`src/rtl/mdu_pkg.sv`:
```
// mdu_pkg: shared types and constants for the RV32M multiply/divide sequencer
package mdu_pkg;
  typedef enum logic [2:0] {
    OP_MUL    = 3'b000,
    OP_MULH   = 3'b001,
    OP_MULHSU = 3'b010,
    OP_MULHU  = 3'b011,
    OP_DIV    = 3'b100,
    OP_DIVU   = 3'b101,
    OP_REM    = 3'b110,
    OP_REMU   = 3'b111
  } mdu_op_e;
  typedef enum logic [1:0] {IDLE, CALC, FIX, DONE} mdu_state_e;
  localparam int STEPS = 32;
  localparam logic [4:0] LAST_STEP = 5'(STEPS - 1);
  localparam logic [31:0] DIV_ZERO_Q = 32'hFFFF_FFFF;
  localparam logic [31:0] OVF_DIVIDEND = 32'h8000_0000;
  localparam logic [31:0] OVF_DIVISOR = 32'hFFFF_FFFF;
  localparam logic [31:0] OVF_REM = 32'h0000_0000;
endpackage

```
`src/rtl/mdu_datapath.sv`:
```
// mdu_datapath: operand magnitudes, shared 33-bit adder/subtractor, accumulator and sign fix-up
module mdu_datapath
  import mdu_pkg::*;
(
  input  logic        clk,
  input  logic        rst_n,
  input  logic        load,
  input  logic        step,
  input  logic        fix,
  input  logic [2:0]  op,
  input  logic [31:0] opa,
  input  logic [31:0] opb,
  output logic        fast,
  output logic [31:0] result
);
  mdu_op_e     op_in, op_q;
  logic        a_sgn, b_sgn, a_neg, b_neg, a_neg_q, b_neg_q;
  logic        is_div, div0, ovf, ge;
  logic [31:0] a_mag, b_mag, fast_val;
  logic [31:0] hi, lo, mcand;
  logic [32:0] sh, add_a, add_b, sum;
  logic [63:0] prod, prod_s;
  logic [31:0] quot_s, rem_s, sel;
  // accept-time decode: signedness, magnitudes and the divide special cases
  always_comb begin
    op_in = mdu_op_e'(op);
    a_sgn = op_in inside {OP_MULH, OP_MULHSU, OP_DIV, OP_REM};
    b_sgn = op_in inside {OP_MULH, OP_DIV, OP_REM};
    a_neg = a_sgn & opa[31];
    b_neg = b_sgn & opb[31];
    a_mag = a_neg ? -opa : opa;
    b_mag = b_neg ? -opb : opb;
    div0 = opb == '0;
    ovf = (op_in inside {OP_DIV, OP_REM}) && opa == OVF_DIVIDEND && opb == OVF_DIVISOR;
    fast = op[2] & (div0 | ovf);
    fast_val = div0 ? (op[1] ? opa : DIV_ZERO_Q) : (op[1] ? OVF_REM : OVF_DIVIDEND);
  end
  // one adder serves both: hi + multiplicand for multiply, shifted rem - divisor for divide
  always_comb begin
    is_div = op_q[2];
    sh = {hi, lo[31]};
    add_a = is_div ? {1'b0, sh[31:0]} : {1'b0, hi};
    add_b = is_div ? ~{1'b0, mcand} : (lo[0] ? {1'b0, mcand} : 33'd0);
    sum = add_a + add_b + {32'd0, is_div};
    ge = sh[32] | ~sum[32];
  end
  // sign restoration and output word selection
  always_comb begin
    prod = {hi, lo};
    prod_s = (a_neg_q ^ b_neg_q) ? -prod : prod;
    quot_s = (a_neg_q ^ b_neg_q) ? -lo : lo;
    rem_s = a_neg_q ? -hi : hi;
    sel = op_q == OP_MUL ? prod_s[31:0] : !op_q[2] ? prod_s[63:32] : !op_q[1] ? quot_s : rem_s;
  end
  // accumulator load/step and result register
  always_ff @(posedge clk) begin
    if (!rst_n) begin
      op_q <= OP_MUL;
      a_neg_q <= 1'b0;
      b_neg_q <= 1'b0;
      hi <= '0;
      lo <= '0;
      mcand <= '0;
      result <= '0;
    end else begin
      if (load) begin
        op_q <= op_in;
        a_neg_q <= a_neg;
        b_neg_q <= b_neg;
        hi <= '0;
        lo <= op[2] ? a_mag : b_mag;
        mcand <= op[2] ? b_mag : a_mag;
        if (fast) result <= fast_val;
      end else if (step) begin
        hi <= is_div ? (ge ? sum[31:0] : sh[31:0]) : sum[32:1];
        lo <= is_div ? {lo[30:0], ge} : {sum[0], lo[31:1]};
      end
      if (fix) result <= sel;
    end
  end
endmodule

```
`src/rtl/mdu_sequencer.sv`:
```
// mdu_sequencer: FSM, step counter and start/busy/done handshake for the RV32M unit
module mdu_sequencer
  import mdu_pkg::*;
#(
  parameter int XLEN = 32
) (
  input  logic            clk,
  input  logic            rst_n,
  input  logic            start,
  input  logic [2:0]      op,
  input  logic [XLEN-1:0] opa,
  input  logic [XLEN-1:0] opb,
  input  logic            flush,
  output logic            busy,
  output logic            done,
  output logic [XLEN-1:0] result
);
  mdu_state_e state, nxt;
  logic [4:0] cnt;
  logic       accept, fast;
  // state and step counter registers
  always_ff @(posedge clk) begin
    if (!rst_n) begin
      state <= IDLE;
      cnt <= '0;
    end else begin
      state <= nxt;
      cnt <= (accept || state != CALC) ? '0 : cnt + 5'd1;
    end
  end
  // next state and handshake outputs; flush overrides everything
  always_comb begin
    accept = state == IDLE && start && !flush;
    nxt = state;
    if (flush) nxt = IDLE;
    else
      case (state)
        IDLE:    nxt = accept ? (fast ? DONE : CALC) : IDLE;
        CALC:    nxt = cnt == LAST_STEP ? FIX : CALC;
        FIX:     nxt = DONE;
        default: nxt = IDLE;
      endcase
    busy = state != IDLE;
    done = state == DONE;
  end
  mdu_datapath u_dp (
    .clk   (clk),
    .rst_n (rst_n),
    .load  (accept),
    .step  (state == CALC),
    .fix   (state == FIX && !flush),
    .op    (op),
    .opa   (opa),
    .opb   (opb),
    .fast  (fast),
    .result(result)
  );
endmodule

```
`config.mk`:
```
export PLATFORM = ihp-sg13g2
export DESIGN_NAME = mdu_sequencer
export DESIGN_NICKNAME = d
export VERILOG_FILES = /design/src/rtl/mdu_pkg.sv /design/src/rtl/mdu_datapath.sv /design/src/rtl/mdu_sequencer.sv
export SDC_FILE = /design/constraint.sdc
export NUM_CORES = 1
export LEC_CHECK = 0
export BUFFER_PORTS_ARGS = -buffer_cell sg13g2_buf_4
export CORE_MARGIN = 18
export CORE_UTILIZATION = 54
export CTS_BUF_LIST = sg13g2_buf_16
export DETAILED_ROUTE_END_ITERATION = 12
export HOLD_SLACK_MARGIN = 0.08
export PLACE_DENSITY = 0.72
export SETUP_SLACK_MARGIN = 0.3
export SYNTH_ARGS = -nofsm -noshare
export SYNTH_HDL_FRONTEND = slang
export SYNTH_SLANG_ARGS = --single-unit
```
`constraint.sdc`:
```
create_clock -name clk -period 3.6 [get_ports clk]
set_input_delay 0.36 -clock clk [delete_from_list [all_inputs] [get_ports clk]]
set_output_delay 0.36 -clock clk [all_outputs]
set_load 0.01 [all_outputs]
```
After elaboration in Yosys (flattened, before gate mapping)
Cells that the tools add are included.

storage, ports and cells
  output and inout port bits = 34
  memories = 0
  bits of input ports = 71
  bits in writable memories = 0
  latch bits = 0
  register bits after elaboration = 140
  ROM bits = 0

cells by class
  muxes and demuxes = 28
  reduce and logical (&&, ||, !) cells = 21
  order comparisons = 0
  $add $sub $neg = 8
  equality and inequality tests = 11
  $mul = 0
  bitwise logic cells = 9
  divide/modulo/power cells = 0
  shift-type cells = 0

operators with widths
  operator                                             number
  2-to-1 mux 32 bit                                    22
  negator 32 bit                                       4
  equality test 32 bit, second input constant          2
  2-to-1 mux 64 bit                                    1
  negator 64 bit                                       1
  adder 33 x 1 -> 33 bit                               1
  adder 33 bit                                         1
  2-to-1 mux 33 bit                                    1
  NOT 32 -> 33 bit                                     1
  zero test 32 bit                                     1
  nonzero test 2 bit                                   5
  equality test 3 bit, second input constant           2
  2-to-1 mux 2 bit                                     3
  one-hot mux 2 bit (3 select lines)                   1
  OR reduction 2 bit                                   3
  adder 5 x 1 -> 5 bit, second input constant          1
  equality test 5 bit, second input constant           1
  logical AND 1 bit                                    5
  equality test 2 bit, second input constant           2
  nonzero test 4 bit                                   1
  AND 1 bit                                            3
  equality test 3 x 1 -> 1 bit, second input constant  1
  equality test 3 x 2 -> 1 bit, second input constant  1
  zero test 3 bit                                      1
  other kinds (10)                                     12

Logic depth before layout (Yosys ltp)
  word-level depth = 9
  gate-level depth with buffers = 19
  gate-level depth less buffers = 11

Hierarchy
A second synthesis with hierarchy kept.

unflattened totals
  cells, all modules = 2462
  area total of the unflattened synthesis = 28736.6 um^2

by module, submodules not included
  module         cells each  times used  area each (um^2)
  mdu_datapath   2424        1           28108.8
  mdu_sequencer  38          1           627.8

Least setup slack after synthesis
OpenSTA, ideal clock, no wires.

  kind = input-to-reg
  from = input opb[1]
  to = register u_dp.result[14]
  path slack = 1325 ps
  arrival = 2155 ps
  stages on the path = 17
  setup time = 121 ps
  path buffers = 6
  path through = buf_8 or4_1 buf_4 nor4_2 nand4_1 buf_4 or4_1 buf_4 nor4_2 o21ai_1 buf_4 and2_1 buf_4 a22oi_1 inv_1 a221oi_1 inv_1

on the way
  word-level cells in the longest chain between the ends = 6
  elaborated cells between the ends (all ways) = 11

ends and longest elaborated chain
  element                        line                 text
  start: declaration             mdu_sequencer.sv:12  input logic [XLEN-1:0] opb,
  equality test 32 bit           mdu_datapath.sv:34   ovf = (op_in inside {OP_DIV, OP_REM}) && opa == OVF_DIVIDEND && opb == OVF_DIVISOR;
  logical AND 1 bit              mdu_datapath.sv:34
  bitwise OR 1 bit               mdu_datapath.sv:35   fast = op[2] & (div0 | ovf);
  AND 1 bit                      mdu_datapath.sv:35
  nonzero test 2 bit (no line)   -
  AND reduction 2 bit (no line)  -
  end signal: assignment         mdu_datapath.sv:73   if (fast) result <= fast_val;
  end signal: assignment         mdu_datapath.sv:78   if (fix) result <= sel;
  end: declaration               mdu_datapath.sv:14   output logic [31:0] result

Parallel ways exist; a longest one is shown, timed or not. The select of a mux whose other input is x is not followed.
A chain may end at the register's enable or synchronous reset.

Worst setup path in the final report
  from = register u_dp.op_q[2]
  to = register u_dp.hi[21]

on the way
  word-level cells in the longest chain between the ends = 7
  elaborated cells between the ends (all ways) = 8

ends and longest elaborated chain
  element                                                 line                                    text
  start: declaration                                      mdu_datapath.sv:16                      mdu_op_e op_in, op_q;
  start signal: assignment                                mdu_datapath.sv:67                      op_q <= op_in;
  2-to-1 mux 32 bit or 2-to-1 mux 33 bit (tied branches)  mdu_datapath.sv:42, mdu_datapath.sv:43
  adder 33 bit                                            mdu_datapath.sv:44                      sum = add_a + add_b + {32'd0, is_div};
  adder 33 x 1 -> 33 bit                                  mdu_datapath.sv:44
  NOT 1 bit                                               mdu_datapath.sv:45                      ge = sh[32] | ~sum[32];
  bitwise OR 1 bit                                        mdu_datapath.sv:45
  2-to-1 mux 32 bit                                       mdu_datapath.sv:75                      hi <= is_div ? (ge ? sum[31:0] : sh[31:0]) : sum[32:1];
  2-to-1 mux 32 bit *                                     mdu_datapath.sv:75
  end signal: assignment                                  mdu_datapath.sv:75
  end: declaration                                        mdu_datapath.sv:20                      logic [31:0] hi, lo, mcand;

Mark *: on every way between the ends. The rest lies on a longest branch, timed or not.

==> impl_metrics.py <==
metrics = {
    "power": {
        "p_per_area_mw_per_mm2": 175,
        "seq_power_share_pct": 38.4,
        "p_clk_share_pct": 46.4,
        "ir_drop_v": 0.0115,
        "swShare_pct": 23.2,
        "power_leakage_uw": 1.52,
        "switchingPower_uw": 1350,
        "pwr-share-comb_pct": 15.2,
        "p_total_uw": 5830,
        "p_int_uw": 4480,
    },
    "placed_design": {
        "gp_congestion": 0.600,
        "hpwlAfterDp_um": 68200,
        "port_buffers": 104,
        "dp.cells": 2689,
    },
    "finish": {
        "antennaDiodeCount": 0,
        "layout_common_cells": "a21oi_1 (307), o21ai_1 (285), nand2_1 (278)",
        "drive_gt1_share_pct": 6.36,
        "final_common_cell": "a21oi_1",
        "stdcell_count": 2752,
        "fin_util_pct": 60.6,
        "nNetsFinal": 2813,
        "area_growth_syn_to_layout_pct": 11.2,
    },
    "sta": {
        "drv_fanout": 1,
        "final.period_utilization_pct": 83.5,
        "setup-tns-final_ns": 0,
        "final-setup-viol-count": 0,
        "fin_crit_ns": 3.01,
        "hold_viol": 0,
        "rsz0062_at_grt": "false",
        "fin_worst_skew_ns": 0.00561,
        "hold_ws_ns": 0.265,
        "tightest_slew_ns": 0.589,
        "fmax_mhz": 333,
        "slew_headroom_pct": 76.5,
        "maxSlewViolCount": 0,
    },
    "route": {
        "drt-total-wl_um": 83100,
        "viasPerCell": 6.86,
        "drtIter0Drc": 1809,
        "vias": 18900,
        "detail-route-antenna-nets": 0,
        "drt_first_pass_iters": 5,
        "drc": 0,
        "drt-wirelength-per-cell_um": 30.2,
    },
    "grt": {
        "grt_pass1_vias": 17700,
        "track_usage_pct": 14.7,
        "top_usage_layer": "Metal2",
        "gr-total-overflow": 0,
        "grt_use_metal4_pct": 1.88,
        "grt_first_pass_wirelength_um": 125000,
        "grt_max_degree": 17,
        "use_metal3_pct": 23.3,
        "use_metal2_pct": 34.6,
        "antenna_found_initial": 0,
    },
    "clock_tree": {
        "clock_tree.root_cell": "buf_16",
        "htreeDepth": 5,
        "insertion_delay_ns": 0.29,
        "clock_path_buffers": 3,
        "numCtsBuffers": 49,
        "cts_tree": "built",
        "cts.clk_slew.worst_paths_ns": 0.02,
        "cts_num_sinks": 140,
    },
    "setup_path": {
        "cpMostUsedCell": "buf_1",
        "critPathRequiredTime_ns": 3.76,
        "arrival_ns": 3.17,
        "cp-start-kind": "flop",
        "worst-setup-path-type": "flop to flop",
        "end_kind": "flop",
        "crit_chain": "buf_1 > buf_1 > buf_1 > nor2b_1 > a22oi_1 > and3_1 > a221oi_1 > o21ai_1 > a221oi_1 > a21o_1 > buf_1 > buf_1 > and2_1 > nor3_1 > o21ai_1",
        "path_max_fanout": 8,
        "cpMaxStageDelayCell": "a221oi_1",
        "r2r.worst_path.cells": 15,
        "worst_path_largest_cell_delay_ns": 0.34,
    },
    "status": {
        "outcome": "complete, but fails checks",
        "violations": "fanout limit",
    },
    "synth": {
        "yosysWarnings": 1,
        "syn_area_per_cell_sq_um": 11.7,
        "syn_area_sq_mm": 0.0300,
        "ys_types": 35,
        "synth_flop_cell": "dfrbpq_1",
        "syn_inst": 2561,
        "seq_area_frac_synth_pct": 22.8,
        "ys_seq_elements": 140,
    },
    "floorplanning": {
        "die_area_sq_mm": 0.0739,
        "nWellTaps": 0,
        "die_y_um": 272,
        "initial_core_util_pct": 54.5,
        "ios": 105,
        "chipWidth_um": 272,
        "placementRows": 62,
        "core_area_sq_mm": 0.0551,
    },
    "min_path": {
        "hold_class": "input port to flop",
        "holdPathStages": 3,
    },
    "job": {
        "cap_violations": 0,
    },
}
## power by group through the flow
stage / combinational, uW / sequential, uW / clock (uW)
after global routing: 963 / 2250 / 2790
after global placement: 838 / 2250 / 0
after CTS: 859 / 2240 / 2710
final: 885 / 2240 / 2710
after detailed placement: 853 / 2250 / 0
after floorplan: 681 / 2200 / 0
## critical path: cells and delay by family, from the launching register on
kind                   cells  cell delay (ns)
AOI/OAI and AO/OA          6             1.42
buffers and inverters      5             0.82
and+or+nand+nor            4             0.44
DFF                        1             0.20
## metrics by stage
stage          cell area [sq um]  setup slack [ns]
6_report                   33400             0.593
4_1_cts                    33400             0.567
3_5_place_dp               31100             0.580
2_1_floorplan              31000              1.32
3_3_place_gp               31100             0.705
5_1_grt                    33400             0.366
## layer usage
| metal | routed length (um) | up-vias |
|---|---|---|
| Metal1 | - | 8933 |
| Metal2 | 36700 | 8703 |
| Metal3 | 37100 | 1205 |
| Metal4 | 8900 | 44 |
| Metal5 | 361 | - |
## what timing repair did
action | in CTS | in global routing
resized for setup | 0 | 1
setup buffers | 0 | 2
endpoints found under the setup margin | 0 | 2
hold buffers | 0 | 0
## path summary, 6_finish.rpt
path | from | to | slack (ns)
max | u_dp.op_q[2] | u_dp.hi[21] | 0.59
min reg2reg | u_dp.mcand[29] | u_dp.mcand[29] | 0.29
max reg2reg | u_dp.op_q[2] | u_dp.hi[21] | 0.59
min | start | state[0] | 0.27
## synth_stat cells, types with 18 or more instances
| cell type | count | area, sq um |
|---|---|---|
| a21oi_1 | 307 | 2790 |
| o21ai_1 | 285 | 2590 |
| nand2_1 | 278 | 2020 |
| nor2_1 | 261 | 1890 |
| buf_1 | 245 | 1780 |
| xnor2_1 | 152 | 2210 |
| dfrbpq_1 | 140 | 6860 |
| inv_1 | 84 | 457 |
| nor3_1 | 68 | 617 |
| nand2b_1 | 66 | 599 |
| nand3_1 | 64 | 581 |
| buf_2 | 63 | 572 |
| nor2b_1 | 62 | 562 |
| a221oi_1 | 57 | 827 |
| and2_1 | 56 | 508 |
| mux2_1 | 49 | 889 |
| xor2_1 | 49 | 711 |
| a22oi_1 | 46 | 499 |
| a21o_1 | 36 | 457 |
| or2_1 | 30 | 272 |
| buf_4 | 29 | 421 |
| nand3b_1 | 22 | 279 |
| nand4_1 | 22 | 240 |
| buf_8 | 18 | 425 |
## cell type report
class	count	area, sq um
inverters	84	457
flip-flops and latches	140	6860
clock buffers	49	2220
tie cells	140	1020
multi-input cells	1981	19500
clock inverters	12	65.3
repair buffers	346	3270
fillers	3121	21700
## cells by family after synthesis
family          Yosys count  share of synthesized area [%]
other cells               1                         0.0242
compound gates          732                           23.9
mux                      49                           2.96
flops                   140                           22.8
buf+inv                 439                           12.2
xor+xnor                201                           9.72
simple gates            999                           28.4
## flip-flops by register name (all words and copies together), names as in the netlist, 2 cells and up
register / count
u_dp.hi: 32
u_dp.lo: 32
u_dp.mcand: 32
u_dp.result: 32
cnt: 5
u_dp.op_q: 3
state: 2
No activity file was read; power rests on OpenSTA's default activity.
